<file path="config.mk">
export PLATFORM = ihp-sg13g2
export DESIGN_NAME = hififo_pio_ctrl
export DESIGN_NICKNAME = d
export VERILOG_FILES = /design/src/rtl/hififo_pkg.sv /design/src/rtl/hififo_irq_fsm.sv /design/src/rtl/hififo_pio_ctrl.sv
export SDC_FILE = /design/constraint.sdc
export NUM_CORES = 1
export LEC_CHECK = 0
export BUFFER_PORTS_ARGS = -buffer_cell sg13g2_buf_1
export CAP_MARGIN = 40
export CORE_MARGIN = 22
export CORE_UTILIZATION = 36
export CTS_BUF_LIST = sg13g2_buf_16
export CTS_CLUSTER_SIZE = 8
export DETAILED_ROUTE_END_ITERATION = 8
export PLACE_DENSITY = 0.8
export SLEW_MARGIN = 15
export SYNTH_ARGS = -nofsm -noshare
export SYNTH_HDL_FRONTEND = slang
export SYNTH_SLANG_ARGS = --single-unit
</file>
<file path="constraint.sdc">
create_clock -name clock -period 1.4 [get_ports clock]
set_input_delay 0.21 -clock clock [delete_from_list [all_inputs] [get_ports clock]]
set_output_delay 0.21 -clock clock [all_outputs]
set_load 0.05 [all_outputs]
</file>
<file path="src/rtl/hififo_pkg.sv">
// Shared definitions for the hififo PIO block: word addresses of the PIO
// registers (also used by pcie_tx and the channel FIFOs) and the encoding
// of the interrupt request state machine.
package hififo_pkg;

  // PIO register word addresses
  localparam int unsigned HIFIFO_REG_ID      = 0;
  localparam int unsigned HIFIFO_REG_ENABLE  = 1;
  localparam int unsigned HIFIFO_REG_PENDING = 2;
  localparam int unsigned HIFIFO_REG_HOLDOFF = 3;

  // Width of the interrupt coalescing holdoff register, in clock cycles
  localparam int unsigned HIFIFO_HOLDOFF_W = 16;

  // Interrupt request state machine encoding
  typedef enum logic [1:0] {
    IRQ_IDLE    = 2'd0,
    IRQ_ASSERT  = 2'd1,
    IRQ_HOLDOFF = 2'd2
  } irq_state_t;

endpackage

</file>
<file path="src/rtl/hififo_irq_fsm.sv">
// Interrupt request sequencer for the hififo core.
// Raises interrupt_out when fire is seen in IDLE, holds it until the core
// samples interrupt_rdy, then (when HIFIFO_IRQ_COALESCE_EN is defined) waits
// out a holdoff period before it may raise the next request. A raised
// request is never withdrawn, whatever fire does meanwhile.
// Optional feature macro: HIFIFO_IRQ_COALESCE_EN.
module hififo_irq_fsm
  import hififo_pkg::*;
(
  input  logic                        clock,
  input  logic                        reset,
  input  logic                        fire,
  input  logic                        interrupt_rdy,
  input  logic [HIFIFO_HOLDOFF_W-1:0] holdoff,
  output logic                        interrupt_out
);

  irq_state_t state;
  irq_state_t state_next;

`ifdef HIFIFO_IRQ_COALESCE_EN
  logic [HIFIFO_HOLDOFF_W-1:0] cnt;
  logic [HIFIFO_HOLDOFF_W-1:0] cnt_next;

  // Holdoff counter register; loaded on acknowledge, frozen against later
  // holdoff register writes.
  always_ff @(posedge clock) begin
    if (reset) begin
      cnt <= '0;
    end else begin
      cnt <= cnt_next;
    end
  end
`else
  // Holdoff is not used when coalescing is compiled out.
  logic unused_holdoff;
  assign unused_holdoff = ^holdoff;
`endif

  // State register
  always_ff @(posedge clock) begin
    if (reset) begin
      state <= IRQ_IDLE;
    end else begin
      state <= state_next;
    end
  end

  // Next-state logic. HOLDOFF lasts exactly holdoff cycles, so the spacing
  // from acknowledge to the next request is holdoff+2 cycles; a zero holdoff
  // skips HOLDOFF entirely and matches the non-coalescing timing.
  always_comb begin
    state_next = state;
`ifdef HIFIFO_IRQ_COALESCE_EN
    cnt_next   = cnt;
`endif
    case (state)
      IRQ_IDLE: begin
        if (fire) begin
          state_next = IRQ_ASSERT;
        end
      end
      IRQ_ASSERT: begin
        if (interrupt_rdy) begin
`ifdef HIFIFO_IRQ_COALESCE_EN
          if (holdoff == '0) begin
            state_next = IRQ_IDLE;
          end else begin
            state_next = IRQ_HOLDOFF;
            cnt_next   = holdoff;
          end
`else
          state_next = IRQ_IDLE;
`endif
        end
      end
`ifdef HIFIFO_IRQ_COALESCE_EN
      IRQ_HOLDOFF: begin
        cnt_next = cnt - 16'd1;
        if (cnt <= 16'd1) begin
          state_next = IRQ_IDLE;
        end
      end
`endif
      default: begin
        state_next = IRQ_IDLE;
      end
    endcase
  end

  assign interrupt_out = (state == IRQ_ASSERT);

endmodule

</file>
<file path="src/rtl/hififo_pio_ctrl.sv">
// PIO register file and interrupt controller for the hififo PCIe core.
// Decodes PIO reads/writes from pcie_rx, keeps per-channel pending/enable
// interrupt state plus a software interrupt bit, returns read completions
// to pcie_tx one cycle after the read strobe, and drives the core interrupt
// request through hififo_irq_fsm.
// Optional feature macro: HIFIFO_IRQ_COALESCE_EN (holdoff register 3).
module hififo_pio_ctrl
  import hififo_pkg::*;
#(
  parameter int          NCH      = 4,
  parameter int          ADDR_W   = 13,
  parameter logic [63:0] ID_VALUE = 64'd257
) (
  input  logic              clock,
  input  logic              reset,
  input  logic              wr_valid,
  input  logic              rd_valid,
  input  logic [ADDR_W-1:0] address,
  input  logic [63:0]       wdata,
  input  logic [NCH-1:0]    ch_irq,
  input  logic              interrupt_rdy,
  output logic              interrupt_out,
  output logic              rc_done,
  output logic [63:0]       rc_data
);

  logic                        sel_id;
  logic                        sel_enable;
  logic                        sel_pending;
  logic                        sel_holdoff;
  logic [NCH-1:0]              enable;
  logic [NCH-1:0]              pending;
  logic [NCH-1:0]              pending_next;
  logic [NCH-1:0]              pending_clr;
  logic                        sw;
  logic [HIFIFO_HOLDOFF_W-1:0] holdoff;
  logic [63:0]                 rd_mux;
  logic                        fire;
  logic                        unused_wdata;

  // Only the low bits of wdata land in registers.
  assign unused_wdata = ^wdata;

  assign sel_id      = (address == ADDR_W'(HIFIFO_REG_ID));
  assign sel_enable  = (address == ADDR_W'(HIFIFO_REG_ENABLE));
  assign sel_pending = (address == ADDR_W'(HIFIFO_REG_PENDING));
  assign sel_holdoff = (address == ADDR_W'(HIFIFO_REG_HOLDOFF));

  // Channel interrupt enable register
  always_ff @(posedge clock) begin
    if (reset) begin
      enable <= '0;
    end else if (wr_valid && sel_enable) begin
      enable <= wdata[NCH-1:0];
    end
  end

  // Pending update: W1C first, then new events, so a channel event arriving
  // in the same cycle as its clear keeps the bit set.
  always_comb begin
    pending_clr  = '0;
    if (wr_valid && sel_pending) begin
      pending_clr = wdata[NCH-1:0];
    end
    pending_next = (pending & ~pending_clr) | ch_irq;
  end

  // Channel pending register
  always_ff @(posedge clock) begin
    if (reset) begin
      pending <= '0;
    end else begin
      pending <= pending_next;
    end
  end

  // Software interrupt bit: set via the ID address, cleared via W1C bit NCH
  always_ff @(posedge clock) begin
    if (reset) begin
      sw <= 1'b0;
    end else if (wr_valid && sel_id && wdata[0]) begin
      sw <= 1'b1;
    end else if (wr_valid && sel_pending && wdata[NCH]) begin
      sw <= 1'b0;
    end
  end

`ifdef HIFIFO_IRQ_COALESCE_EN
  // Coalescing holdoff register, in clock cycles
  always_ff @(posedge clock) begin
    if (reset) begin
      holdoff <= '0;
    end else if (wr_valid && sel_holdoff) begin
      holdoff <= wdata[HIFIFO_HOLDOFF_W-1:0];
    end
  end
`else
  assign holdoff = '0;
`endif

  // Read mux over current register contents (pre-write on a same-cycle write)
  always_comb begin
    rd_mux = '0;
    if (sel_id) begin
      rd_mux = ID_VALUE;
    end else if (sel_enable) begin
      rd_mux = 64'(enable);
    end else if (sel_pending) begin
      rd_mux = 64'({sw, pending});
    end else if (sel_holdoff) begin
      rd_mux = 64'(holdoff);
    end
  end

  // Read completion: one-cycle pulse, payload held until the next read
  always_ff @(posedge clock) begin
    if (reset) begin
      rc_done <= 1'b0;
      rc_data <= '0;
    end else begin
      rc_done <= rd_valid;
      if (rd_valid) begin
        rc_data <= rd_mux;
      end
    end
  end

  assign fire = sw | (|(pending & enable));

  hififo_irq_fsm u_irq_fsm (
    .clock         (clock),
    .reset         (reset),
    .fire          (fire),
    .interrupt_rdy (interrupt_rdy),
    .holdoff       (holdoff),
    .interrupt_out (interrupt_out)
  );

endmodule

</file>
<file path="ihp-sg13g2_excerpts/config.mk">
# From ihp-sg13g2/config.mk (excerpt)
# The design's config.mk overrides what is set with ?=.
export DONT_USE_CELLS += \
sg13g2_lgcp_1 \
sg13g2_sighold \
sg13g2_slgcp_1 \
sg13g2_dfrbp_2
export CORE_MARGIN ?= 17.5
export PLACE_DENSITY ?= 0.65
export MIN_ROUTING_LAYER    ?= Metal2
export MAX_ROUTING_LAYER    ?= Metal5
</file>
<file path="ihp-sg13g2_excerpts/tech.lef">
# From ihp-sg13g2/lef/sg13g2_tech.lef (excerpt)
LAYER Metal2
  TYPE ROUTING ;
  DIRECTION VERTICAL ;
  PITCH 0.48 ;
  WIDTH 0.20 ;
END Metal2
LAYER Metal3
  TYPE ROUTING ;
  DIRECTION HORIZONTAL ;
  PITCH 0.42 ;
  WIDTH 0.20 ;
END Metal3
LAYER Metal4
  TYPE ROUTING ;
  DIRECTION VERTICAL ;
  PITCH 0.48 ;
  WIDTH 0.20 ;
END Metal4
LAYER Metal5
  TYPE ROUTING ;
  DIRECTION HORIZONTAL ;
  PITCH 0.42 ;
  WIDTH 0.20 ;
END Metal5
# From ihp-sg13g2/lef/sg13g2_stdcell.lef (excerpt)
SITE CoreSite
  CLASS CORE ;
  SIZE 0.48 BY 3.78 ;
END CoreSite
</file>
<file path="ihp-sg13g2_excerpts/setRC.tcl">
# From ihp-sg13g2/setRC.tcl (excerpt)
# Resistance in kohm and capacitance in pF, per um of wire. Final timing uses extracted values instead.
set_layer_rc -layer Metal2 -resistance 2.53519E-03 -capacitance 1.69121E-04
set_layer_rc -layer Metal3 -resistance 1.54329E-03 -capacitance 1.82832E-04
set_layer_rc -layer Metal4 -resistance 6.31424E-04 -capacitance 1.66454E-04
set_layer_rc -layer Metal5 -resistance 6.84051E-04 -capacitance 8.57431E-05
set_wire_rc -signal -resistance 2.07259E-03 -capacitance 1.73072E-04
set_wire_rc -clock -resistance 2.48603E-03 -capacitance 1.44812E-04
</file>
<file path="ihp-sg13g2_excerpts/cells.lib">
/* Parts of the Liberty data used for synthesis and timing (excerpt, values as in the source).
   Cells: for some kinds of gate, the type with the most instances after synthesis of run 1. Some
   cells of the worst setup path after layout of run 1 are included. Delay tables are given for some
   arcs of that path, cut to the rows and columns near its slews and loads. Of an arc's conditions,
   only those that set its delay on the path are kept. Other cells, attributes and tables are
   omitted. */
/* ihp-sg13g2/lib/sg13g2_stdcell_typ_1p20V_25C.lib */
library (sg13g2_stdcell_typ_1p20V_25C) {
  delay_model : table_lookup;
  capacitive_load_unit (1,pf);
  leakage_power_unit : "1pW";
  time_unit : "1ns";
  voltage_unit : "1V";
  input_threshold_pct_fall : 50;
  input_threshold_pct_rise : 50;
  nom_temperature : 25;
  nom_voltage : 1.2;
  output_threshold_pct_fall : 50;
  output_threshold_pct_rise : 50;
  slew_lower_threshold_pct_fall : 20;
  slew_lower_threshold_pct_rise : 20;
  slew_upper_threshold_pct_fall : 80;
  slew_upper_threshold_pct_rise : 80;
  operating_conditions (sg13g2_stdcell_typ_1p20V_25C) {
    process : 1;
    temperature : 25;
    voltage : 1.2;
  }
  lu_table_template (TIMING_DELAY_7x7ds1) {
    variable_1 : input_net_transition;
    variable_2 : total_output_net_capacitance;
  }
  cell (sg13g2_a21oi_1) {
    area : 9.072;
    cell_leakage_power : 114.477;
    pin (Y) {
      direction : "output";
      function : "!((A1*A2)+B1)";
    }
    pin (A1) {
      direction : "input";
      capacitance : 0.00301392;
      rise_capacitance : 0.00298592;
      fall_capacitance : 0.00304192;
    }
    pin (A2) {
      direction : "input";
      capacitance : 0.00304949;
      rise_capacitance : 0.00309582;
      fall_capacitance : 0.00300316;
    }
    pin (B1) {
      direction : "input";
      capacitance : 0.00287829;
      rise_capacitance : 0.0029488;
      fall_capacitance : 0.00280779;
    }
  }
  cell (sg13g2_a221oi_1) {
    area : 14.5152;
    pin (Y) {
      direction : "output";
      function : "!((A1*A2)+(B1*B2)+C1)";
      timing () {
        related_pin : "A2";
        timing_sense : negative_unate;
        timing_type : combinational;
        when : "(A1 * !B1 * !B2 * !C1)";
        cell_fall (TIMING_DELAY_7x7ds1) {
          index_1 ("0.174, 0.3294, 0.6408");
          index_2 ("0.001, 0.0234");
          values ( \
            "0.112074, 0.226075", \
            "0.147756, 0.282244", \
            "0.198737, 0.371859" \
          );
        }
      }
    }
    pin (A1) {
      direction : "input";
      capacitance : 0.00296655;
      rise_capacitance : 0.00294125;
      fall_capacitance : 0.00299185;
    }
    pin (A2) {
      direction : "input";
      capacitance : 0.00300247;
      rise_capacitance : 0.00305076;
      fall_capacitance : 0.00295419;
    }
    pin (B1) {
      direction : "input";
      capacitance : 0.00292453;
      rise_capacitance : 0.00291621;
      fall_capacitance : 0.00293285;
    }
    pin (B2) {
      direction : "input";
      capacitance : 0.00302059;
      rise_capacitance : 0.00308525;
      fall_capacitance : 0.00295594;
    }
    pin (C1) {
      direction : "input";
      capacitance : 0.0028559;
      rise_capacitance : 0.00293337;
      fall_capacitance : 0.00277843;
    }
  }
  cell (sg13g2_buf_1) {
    area : 7.2576;
    cell_leakage_power : 110.317;
    pin (X) {
      direction : "output";
      function : "A";
      timing () {
        related_pin : "A";
        timing_sense : positive_unate;
        timing_type : combinational;
        cell_fall (TIMING_DELAY_7x7ds1) {
          index_1 ("0.0186, 0.0966");
          index_2 ("0.001, 0.0234, 0.039");
          values ( \
            "0.0526983, 0.107891, 0.142774", \
            "0.0854813, 0.142136, 0.177085" \
          );
        }
      }
    }
    pin (A) {
      direction : "input";
      capacitance : 0.00226339;
      rise_capacitance : 0.00229273;
      fall_capacitance : 0.00223405;
    }
  }
  cell (sg13g2_dfrbpq_1) {
    area : 48.9888;
    cell_leakage_power : 510.516;
    pin (Q) {
      direction : "output";
      function : "IQ";
    }
    pin (CLK) {
      direction : "input";
      capacitance : 0.00276968;
      rise_capacitance : 0.00296935;
      fall_capacitance : 0.00253673;
    }
    pin (D) {
      direction : "input";
      capacitance : 0.00141962;
      rise_capacitance : 0.00140953;
      fall_capacitance : 0.00142972;
    }
    pin (RESET_B) {
      direction : "input";
      capacitance : 0.00508666;
      rise_capacitance : 0.00509659;
      fall_capacitance : 0.00507838;
    }
    ff (IQ,IQN) {
      clear : "RESET_B'";
      clocked_on : "CLK";
      next_state : "D";
    }
  }
  cell (sg13g2_nand2b_1) {
    area : 9.072;
    cell_leakage_power : 128.618;
    pin (Y) {
      direction : "output";
      function : "!(!A_N*B)";
    }
    pin (A_N) {
      direction : "input";
      capacitance : 0.00224218;
      rise_capacitance : 0.0022721;
      fall_capacitance : 0.00221226;
    }
    pin (B) {
      direction : "input";
      capacitance : 0.00302537;
      rise_capacitance : 0.00314371;
      fall_capacitance : 0.00290704;
    }
  }
  cell (sg13g2_nor3_1) {
    area : 9.072;
    pin (Y) {
      direction : "output";
      function : "!(A+B+C)";
      timing () {
        related_pin : "C";
        timing_sense : negative_unate;
        timing_type : combinational;
        cell_rise (TIMING_DELAY_7x7ds1) {
          index_1 ("0.0966, 0.174");
          index_2 ("0.001, 0.0234");
          values ( \
            "0.079928, 0.28532", \
            "0.0963977, 0.315647" \
          );
        }
      }
    }
    pin (A) {
      direction : "input";
      capacitance : 0.00301098;
      rise_capacitance : 0.00297013;
      fall_capacitance : 0.00305182;
    }
    pin (B) {
      direction : "input";
      capacitance : 0.00302226;
      rise_capacitance : 0.00301265;
      fall_capacitance : 0.00303188;
    }
    pin (C) {
      direction : "input";
      capacitance : 0.00289876;
      rise_capacitance : 0.00297618;
      fall_capacitance : 0.00282134;
    }
  }
  cell (sg13g2_nor4_2) {
    area : 21.7728;
    pin (Y) {
      direction : "output";
      function : "!(A+B+C+D)";
      timing () {
        related_pin : "B";
        timing_sense : negative_unate;
        timing_type : combinational;
        cell_rise (TIMING_DELAY_7x7ds1) {
          index_1 ("0.0966, 0.174");
          index_2 ("0.001, 0.0468, 0.078");
          values ( \
            "0.131772, 0.407908, 0.592791", \
            "0.148284, 0.429142, 0.614416" \
          );
        }
      }
    }
    pin (A) {
      direction : "input";
      capacitance : 0.00575888;
      rise_capacitance : 0.00569235;
      fall_capacitance : 0.0058254;
    }
    pin (B) {
      direction : "input";
      capacitance : 0.00571716;
      rise_capacitance : 0.00569981;
      fall_capacitance : 0.0057345;
    }
    pin (C) {
      direction : "input";
      capacitance : 0.00567206;
      rise_capacitance : 0.00570015;
      fall_capacitance : 0.00564397;
    }
    pin (D) {
      direction : "input";
      capacitance : 0.00553397;
      rise_capacitance : 0.00571868;
      fall_capacitance : 0.00534926;
    }
  }
  cell (sg13g2_or4_1) {
    area : 14.5152;
    pin (X) {
      direction : "output";
      function : "(A+B+C+D)";
      timing () {
        related_pin : "A";
        timing_sense : positive_unate;
        timing_type : combinational;
        cell_fall (TIMING_DELAY_7x7ds1) {
          index_1 ("0.0186, 0.0966, 0.174");
          index_2 ("0.0234, 0.039, 0.0648");
          values ( \
            "0.273292, 0.314355, 0.376627", \
            "0.299456, 0.341238, 0.403", \
            "0.318971, 0.360401, 0.422785" \
          );
        }
      }
    }
    pin (A) {
      direction : "input";
      capacitance : 0.00258785;
      rise_capacitance : 0.00260102;
      fall_capacitance : 0.00257468;
    }
    pin (B) {
      direction : "input";
      capacitance : 0.00249715;
      rise_capacitance : 0.00253225;
      fall_capacitance : 0.00246206;
    }
    pin (C) {
      direction : "input";
      capacitance : 0.00246439;
      rise_capacitance : 0.00251537;
      fall_capacitance : 0.00241342;
    }
    pin (D) {
      direction : "input";
      capacitance : 0.00238229;
      rise_capacitance : 0.00248657;
      fall_capacitance : 0.00227801;
    }
  }
}
</file>
# After elaboration in Yosys (flattened, before gate mapping)
# Index checks and enable logic that the tools add are counted.
# classes
n_eq_ne	5
muxes	9
bitwise_logic	5
reduce_logical	10
# op_table
cell	n
$eq 13x1->1 const B	1
$eq 13x2->1 const B	1
$logic_not 13->1	1
$mux 5	2
$mux 9	1
$and 4x4->4	2
$logic_and 1x1->1	5
$mux 2	2
$mux 4	1
$ne 2x2->1 const B	2
$not 4->4	1
$or 4x4->4	1
$pmux 2 s2	1
$reduce_or 4->1	1
$eq 2x1->1 const B	1
$logic_not 2->1	1
$mux 1	2
$reduce_and 2->1	1
$reduce_bool 2->1	1
$or 1x1->1	1
# totals
register_bits	76
in_bits	86
elab_cells	35

# Longest topological paths before layout
# Gate-level depths: netlist of run 1.
# depth
depth_word	6
ltp_mapped	5

# Modules after synthesis
# A second synthesis of run 1 with hierarchy kept.
# unflattened
cells_unflattened	161
area_unflattened_um2	2110.1
# by_module_without_submodules
mod	instances	cells_per_inst	area_per_inst_um2	seq_area_each_um2
hififo_pio_ctrl	1	156	2021.2	783.8
hififo_irq_fsm	1	5	88.9	49.0

# Least setup slack after synthesis of run 1
# Ideal clock, no wire load.
# synth_timing
path_kind	input to register
from	input port address[6]
to	register sw
setup_ns	0.125
arrival_time_ns	0.918
required_time_ns	1.275
slack_ns	0.357
cell_stages	5
path_buffers	1
path_cell_list	or4_1 > buf_4 > nor4_1 > mux2_1 > a21oi_1
# synth_via
elab_chain_cells	4
# synth_rtl
item	line	rtl
from (decl)	hififo_pio_ctrl.sv:18	input logic [ADDR_W-1:0] address,
$eq 13x2->1 or $logic_not 13->1 (tied branches)	hififo_pio_ctrl.sv:46, hififo_pio_ctrl.sv:44	
$logic_and 1x1->1, on equally long branches (2 in a row)	hififo_pio_ctrl.sv:83, hififo_pio_ctrl.sv:81	
$reduce_bool 2->1 (no line) or $mux 1 (tied branches)	-	
to (signal assigned)	hififo_pio_ctrl.sv:80	sw <= 1'b0;
to (signal assigned)	hififo_pio_ctrl.sv:82	sw <= 1'b1;
to (signal assigned)	hififo_pio_ctrl.sv:84	sw <= 1'b0;
to (decl)	hififo_pio_ctrl.sv:35	logic sw;
# Several ways; a longest one is shown, not always the timed one.
# A chain may end at the register's enable or synchronous reset.

# Worst setup path in the final report of run 1
# layout_timing
from	input port address[2]
to	register rc_data[2]
# layout_via
elab_chain_cells	4
# layout_rtl
item	line	rtl
$eq 13x2->1	hififo_pio_ctrl.sv:46	assign sel_pending = (address == ADDR_W'(HIFIFO_REG_PENDING));
$mux 5	hififo_pio_ctrl.sv:108	end else if (sel_pending) begin
$mux 5	hififo_pio_ctrl.sv:106	end else if (sel_enable) begin
$mux 9 *	hififo_pio_ctrl.sv:104	if (sel_id) begin
to (signal assigned)	hififo_pio_ctrl.sv:123	rc_data <= rd_mux;
to (decl)	hififo_pio_ctrl.sv:24	output logic [63:0] rc_data
# Every way passes the cells marked *; elsewhere a longest branch is shown, timed or not.

# Use of the excerpt's cells after synthesis of run 1
# synth_cell_usage
cell	n	total_area_um2
buf_1	61	442.7
dfrbpq_1	17	832.8
a21oi_1	12	108.9
nand2b_1	9	81.6
a221oi_1	5	72.6
nor3_1	5	45.4
nor4_2	3	65.3
or4_1	2	29.0
other types (19)	44	391.9
total	158	2070.2

# Worst setup path after layout of run 1, arc by arc
# Extracted parasitics: loads include the wires, and delays are computed at the effective capacitance, not at the whole load.
# layout_launch
path_kind	input to register
port_arrival_ns	0.2100
# layout_path_arcs
cell	arc	edge_in_out	wire_delay_in_ns	input_slew_ns	fanout	load_pF	cell_delay_ns
buf_1	A -> X	fall -> fall	0.0000	0.0001	1	0.0040	0.0522
or4_1	A -> X	fall -> fall	0.0000	0.0217	6	0.0317	0.2960
nor4_2	B -> Y	fall -> rise	0.0001	0.1279	4	0.0201	0.2545
a221oi_1	A2 -> Y	rise -> fall	0.0002	0.2252	1	0.0081	0.1621
nor3_1	C -> Y	fall -> rise	0.0001	0.1144	1	0.0045	0.1163
# layout_path_end
arrival_time_ns	1.0916
required_time_ns	1.3908
slack_ns	0.2992

==> impl_metrics.json, run 1 <==
{
  "maxCapViolations": 0,
  "grt_max_degree": 9,
  "rows": 19,
  "antenna_found_initial": 0,
  "synthTopCellsByCount": "buf_1, dfrbpq_1, a21oi_1",
  "finalCriticalPeriod_ns": 1.10,
  "post_cts_resized": 0,
  "final_area_um2": 2630,
  "arrival_ns": 1.09,
  "drt_iter0_drc": 47,
  "viasPerCell": 4.15,
  "areaGrowthSynthToFinish_pct": 27.1,
  "relSlewSlack": 0.877,
  "grt_pass1_wl_um": 7260,
  "p_int_w": 0.00122,
  "worstHoldPathType": "in2reg",
  "peakVddDrop_uv": 3540,
  "wl_per_cell_um": 24.2,
  "synth_most_common_cell": "buf_1",
  "swShare": 0.238,
  "hold_buffers": 0,
  "coreArea_um2": 5410,
  "start_util": 0.383,
  "multi_input_comb_area_um2": 704,
  "drt_pre_antenna_iters": 4,
  "dieArea_um2": 14400,
  "ioPinCount": 152,
  "ctsRootBufferMaster": "buf_16",
  "rsz0062_at_grt": "no",
  "clockBufferDepth": 2,
  "layout_setup_ws_ns": 0.299,
  "post_dp_cell_area_um2": 2390,
  "worstHoldStart": "reset",
  "portBuffers": 34,
  "crit_required_ns": 1.39,
  "drc": 0,
  "hold_path_depth": 2,
  "die_y_um": 120,
  "fill_cells": 338,
  "yosysTopAreaCell": "dfrbpq_1",
  "worst_slew_pin_slew_ns": 0.309,
  "synth_cell_types": 27,
  "grt_pass1_vias": 971,
  "yosys-top-cells-area": "dfrbpq_1, buf_1, a21oi_1",
  "crit_path_end_kind": "register",
  "cts_max_level": 2,
  "syn_avg_cell_area_um2": 13.1,
  "ys_seq_area_frac": 0.402,
  "grt.overflow.total": 0,
  "power_leakage_nw": 181,
  "syn_area_um2": 2070,
  "fmax_mhz": 908,
  "path_class": "in2reg",
  "hpwl_um": 4450,
  "clock_sinks": 17,
  "setup_viol": 0,
  "status": "completed",
  "drv_fanout": 0,
  "tap_cells": 0,
  "cp_max_fo": 6,
  "place_ws_ns": 0.186,
  "stdcell_count": 212,
  "hold_viol": 0,
  "fin_nets": 297,
  "cellPowerDensity_nw_per_um2": 609,
  "period_share": 0.786,
  "start_kind": "input port",
  "die_x_um": 120,
  "post-cts-setup-buffers": 0,
  "gp_congestion": 0.534,
  "grt_usage": 0.0500,
  "ys.flop_type": "dfrbpq_1",
  "cts_buffers": 5,
  "ff2ff_setup_slack_ns": 0.73,
  "ys_ff_latch": 17,
  "worstReg2RegEnd": "rc_data[0]$_SDFFE_PP0P_",
  "finClkSkew_ns": 0.000332,
  "clkTransAtPathRegs_ns": 0.02,
  "yosys_warnings": 1,
  "dp.cells": 204,
  "maxSlewViolCount": 0,
  "diodes": 0,
  "antenna_left": 0,
  "setup-tns-final_ns": 0,
  "synth_cells": 158,
  "power_frac_clock": 0.435,
  "seqCellArea_um2": 833,
  "hold_ws_ns": 0.234,
  "switchingPower_w": 0.000381,
  "cts_tree": "built",
  "synth_top_area_frac": 0.402,
  "cp-endpoint": "rc_data[2]$_SDFFE_PP0P_",
  "seqPwrFrac": 0.423,
  "startpoint": "address[2]",
  "insertion_delay_ns": 0.13,
  "via_count": 880,
  "routed_wirelength_um": 5120,
  "worstReg2RegStart": "pending[0]$_SDFF_PP0_",
  "layout-drive-gt1-share": 0.0425,
  "reg2reg_depth": 4,
  "p_comb_frac": 0.143
}
power groups by stage:
| stage | Combinational [W] | Sequential [W] | Clock (W) |
|---|---|---|---|
| finish | 0.000228 | 0.000677 | 0.000697 |
| global route | 0.000244 | 0.000678 | 0.000729 |
| CTS | 0.000218 | 0.000677 | 0.000708 |
| detailed placement | 0.000218 | 0.000681 | 0 |
| global placement | 0.000216 | 0.000681 | 0 |
| floorplan | 0.000214 | 0.000689 | 0 |
layout make-up:
class | instances | area share
inverter | 7 | 0.0145
clock buffer | 5 | 0.0862
multi-input combinational | 68 | 0.268
clock inverter | 3 | 0.00621
sequential | 17 | 0.317
timing repair buffer | 37 | 0.102
tie | 75 | 0.207
state kept, by name, summed over array words and instances, names as in the netlist:
register         cells
rc_data              6
rc_done              1
sw                   1
enable               4
pending              4
u_irq_fsm.state      1
stage by stage:
| step | total power (W) | util |
|---|---|---|
| after global routing | 0.00165 | 0.486 |
| after floorplan | 0.000903 | - |
| after global placement | 0.000897 | 0.441 |
| after CTS | 0.00160 | 0.486 |
| final | 0.00160 | 0.486 |
| after detailed placement | 0.000899 | 0.441 |
layout by cell type, fill, tap and decap left out, types with 2 or more instances in the layout:
cell      count
nand3_1       5
tiehi        17
nor3_1        5
inv_1        10
a221oi_1      5
nor2b_1       2
nor4_2        3
buf_1        37
nand2b_1      9
nand2_1       6
nor2_1        5
buf_16        5
o21ai_1       5
tielo        58
a21oi_1      12
or4_1         2
dfrbpq_1     17
per-layer routing:
layer | global-route usage | routed length, um
Metal5 | 0 | 0
Metal4 | 0 | 12
Metal3 | 0.0685 | 1910
Metal2 | 0.141 | 3200
worst max-delay path, cell delays in order:
cell and delay (ns):
buf_1 0.05, or4_1 0.30, nor4_2 0.25, a221oi_1 0.16, nor3_1 0.12
logic make-up after synthesis:
family                 Yosys count  share of synthesized area
AOI/OAI and AO/OA               24                      0.121
and+or+nand+nor                 43                      0.210
buffers and inverters           71                      0.251
muxes                            1                    0.00876
DFF                             17                      0.402
other                            2                    0.00701
how the worst min path moves through the flow:
stage / to / slack [ns]
6_report: rc_data[2]$_SDFFE_PP0P_ / 0.23
5_1_grt: u_irq_fsm.state[0]$_SDFFE_PP0P_ / 0.24
4_1_cts: rc_data[2]$_SDFFE_PP0P_ / 0.23
3_5_place_dp: u_irq_fsm.state[0]$_SDFFE_PP0P_ / 0.29
3_3_place_gp: rc_data[0]$_SDFFE_PP0P_ / 0.29
2_1_floorplan: enable[0]$_SDFFE_PP0P_ / 0.29
Note: power is estimated with default switching activity, not from simulation.
==> inputs of run 2 (changes only) <==
Settings changed: ABC_AREA from default to 1, CORE_UTILIZATION 36 to 32, PLACE_DENSITY 0.8 to 0.75.
Clock period 1.4 ns to 1.01 ns, I/O delays scaled along.
==> impl_metrics.json, run 2 <==
{
  "status": "completed",
  "wirelength_metal2_um": 3070,
  "gp_congestion": 0.537,
  "worstHoldStart": "interrupt_rdy",
  "clkTransAtPathRegs_ns": 0.02,
  "path_class": "in2reg",
  "cp-endpoint": "rc_data[0]$_SDFFE_PP0P_",
  "die_x_um": 125,
  "yosys.area_share.simple": 0.255,
  "antenna_left": 0,
  "highest_layer": "Metal3",
  "routed_wirelength_um": 4900,
  "synth_cells": 164,
  "dieArea_um2": 15500,
  "post_cts_resized": 0,
  "drt_pre_antenna_iters": 4,
  "ys_seq_area_frac": 0.402,
  "clockBufferDepth": 2,
  "arrival_ns": 0.90,
  "grt.overflow.total": 0,
  "largest_register": "rc_data",
  "mostFrequentLayoutCells": "tielo, buf_1, dfrbpq_1, tiehi, nor2_1",
  "rows": 21,
  "synth_cell_types": 21,
  "die_y_um": 125,
  "grt_pass1_vias": 940,
  "peakVddDrop_uv": 4870,
  "worstReg2RegStart": "pending[1]$_SDFF_PP0_",
  "crit_required_ns": 1.02,
  "synthTopCellsByCount": "buf_1, dfrbpq_1, nor2_1",
  "yosys_warnings": 1,
  "reg2reg_depth": 4,
  "antenna_found_initial": 0,
  "synth_mux_area_frac": 0,
  "worst_slew_pin_slew_ns": 0.224,
  "cellPowerDensity_nw_per_um2": 831,
  "drv_fanout": 0,
  "layout_commonest_cell": "tielo",
  "cp_max_fo": 8,
  "wl_metal3_um": 1820,
  "ioPinCount": 152,
  "setup_viol": 0,
  "start_util": 0.326,
  "via_count": 870,
  "finalCriticalPeriod_ns": 0.886,
  "wl_metal4_um": 0,
  "period_share": 0.878,
  "synth_most_common_cell": "buf_1",
  "setup-tns-final_ns": 0,
  "coreArea_um2": 6360,
  "hold_ws_ns": 0.181,
  "synth_comb_area_leader": "simple AND/OR/NAND/NOR gates",
  "layout-drive-gt1-share": 0.0893,
  "reg_top3": "rc_data (6), enable (4), pending (4)",
  "maxCapViolations": 0,
  "ctsRootBufferMaster": "buf_16",
  "cts_max_level": 2,
  "start_kind": "input port",
  "tap_cells": 0,
  "hpwl_um": 4320,
  "cts_buffers": 5,
  "crit_path_end_kind": "register",
  "grt_max_degree": 9,
  "insertion_delay_ns": 0.13,
  "synth_top_area_frac": 0.402,
  "syn_area_um2": 2070,
  "grt_usage": 0.0437,
  "worstHoldPathType": "in2reg",
  "ys.flop_type": "dfrbpq_1",
  "clock_sinks": 17,
  "ys_ff_latch": 17,
  "yosys-top-cells-area": "dfrbpq_1, buf_1, a21oi_1",
  "grt_pass1_wl_um": 6930,
  "yosysTopAreaCell": "dfrbpq_1",
  "portBuffers": 34,
  "drt_iter0_drc": 40,
  "cts_tree": "built",
  "fill_cells": 410,
  "hold_buffers": 0,
  "worstReg2RegEnd": "u_irq_fsm.state[0]$_SDFFE_PP0P_",
  "diodes": 0,
  "maxSlewViolCount": 0,
  "synth_xor_area_frac": 0,
  "wl_per_cell_um": 21.9,
  "finClkSkew_ns": 0.000510,
  "rsz0062_at_grt": "no",
  "fin_nets": 309,
  "drc": 0,
  "post-cts-setup-buffers": 0,
  "areaGrowthSynthToFinish_pct": 29.6,
  "power_leakage_nw": 238,
  "fmax_mhz": 1130,
  "synth_compound_area_frac": 0.0927,
  "hold_viol": 0,
  "viasPerCell": 3.88,
  "syn_avg_cell_area_um2": 12.6,
  "largest_reg_flops": 6,
  "ff2ff_setup_slack_ns": 0.38,
  "startpoint": "address[5]",
  "relSlewSlack": 0.911
}
[run 2: final cells by class]
class	count	area [um^2]	area share
sequential	17	833	0.310
multi-input combinational	74	720	0.268
tie	75	544	0.203
timing repair buffer	40	290	0.108
clock buffer	5	227	0.0844
inverter	10	56.2	0.0209
clock inverter	3	16.3	0.00608
[run 2: stage by stage]
step / util / setup WS, ns / cell area [um^2] / total power (W) / instances
detailed placement: 0.384 / -0.0159 / 2440 / 0.00127 / 216
global placement: 0.384 / -0.00887 / 2440 / 0.00126 / 216
finish: 0.422 / 0.124 / 2690 / 0.00223 / 224
CTS: 0.422 / 0.126 / 2690 / 0.00224 / 224
floorplan: - / 0.176 / 2600 / 0.00126 / 237
global route: 0.422 / 0.0493 / 2690 / 0.00229 / 224
[run 2: cells by family (layout without fill, tap and decap cells)]
kind of cell           after synthesis  after routing
flip-flops                          17             17
AO/OA/AOI/OAI                       20             20
buffers and inverters               71             58
other                                2             75
AND/OR/NAND/NOR                     54             54
[run 2: critical path, cell delays in order]
cell and delay, ns:
buf_1 0.06, nor2_1 0.08, nand3b_1 0.12, nor2_2 0.16, buf_1 0.15, nand3_1 0.09
a21oi_1 0.08
[run 2: per-layer routing]
| metal | vias to the layer above | global-route usage |
|---|---|---|
| Metal1 | 534 | - |
| Metal2 | 336 | 0.126 |
| Metal3 | 0 | 0.0580 |
| Metal4 | 0 | 0 |
| Metal5 | - | 0 |
[run 2: how the worst min path moves through the flow]
stage	to	slack [ns]	cells past startpoint
floorplan	enable[3]$_SDFFE_PP0P_	0.21	1
global placement	u_irq_fsm.state[0]$_SDFFE_PP0P_	0.29	1
detailed placement	pending[3]$_SDFF_PP0_	0.32	2
CTS	pending[3]$_SDFF_PP0_	0.18	3
global route	pending[3]$_SDFF_PP0_	0.18	3
finish	u_irq_fsm.state[0]$_SDFFE_PP0P_	0.18	2
[run 2: power by group]
group	internal (W)	switching, W	total (W)
clock network	0.000728	0.000234	0.000962
logic	0.0000355	0.000290	0.000326
registers	0.000937	0.00000838	0.000946
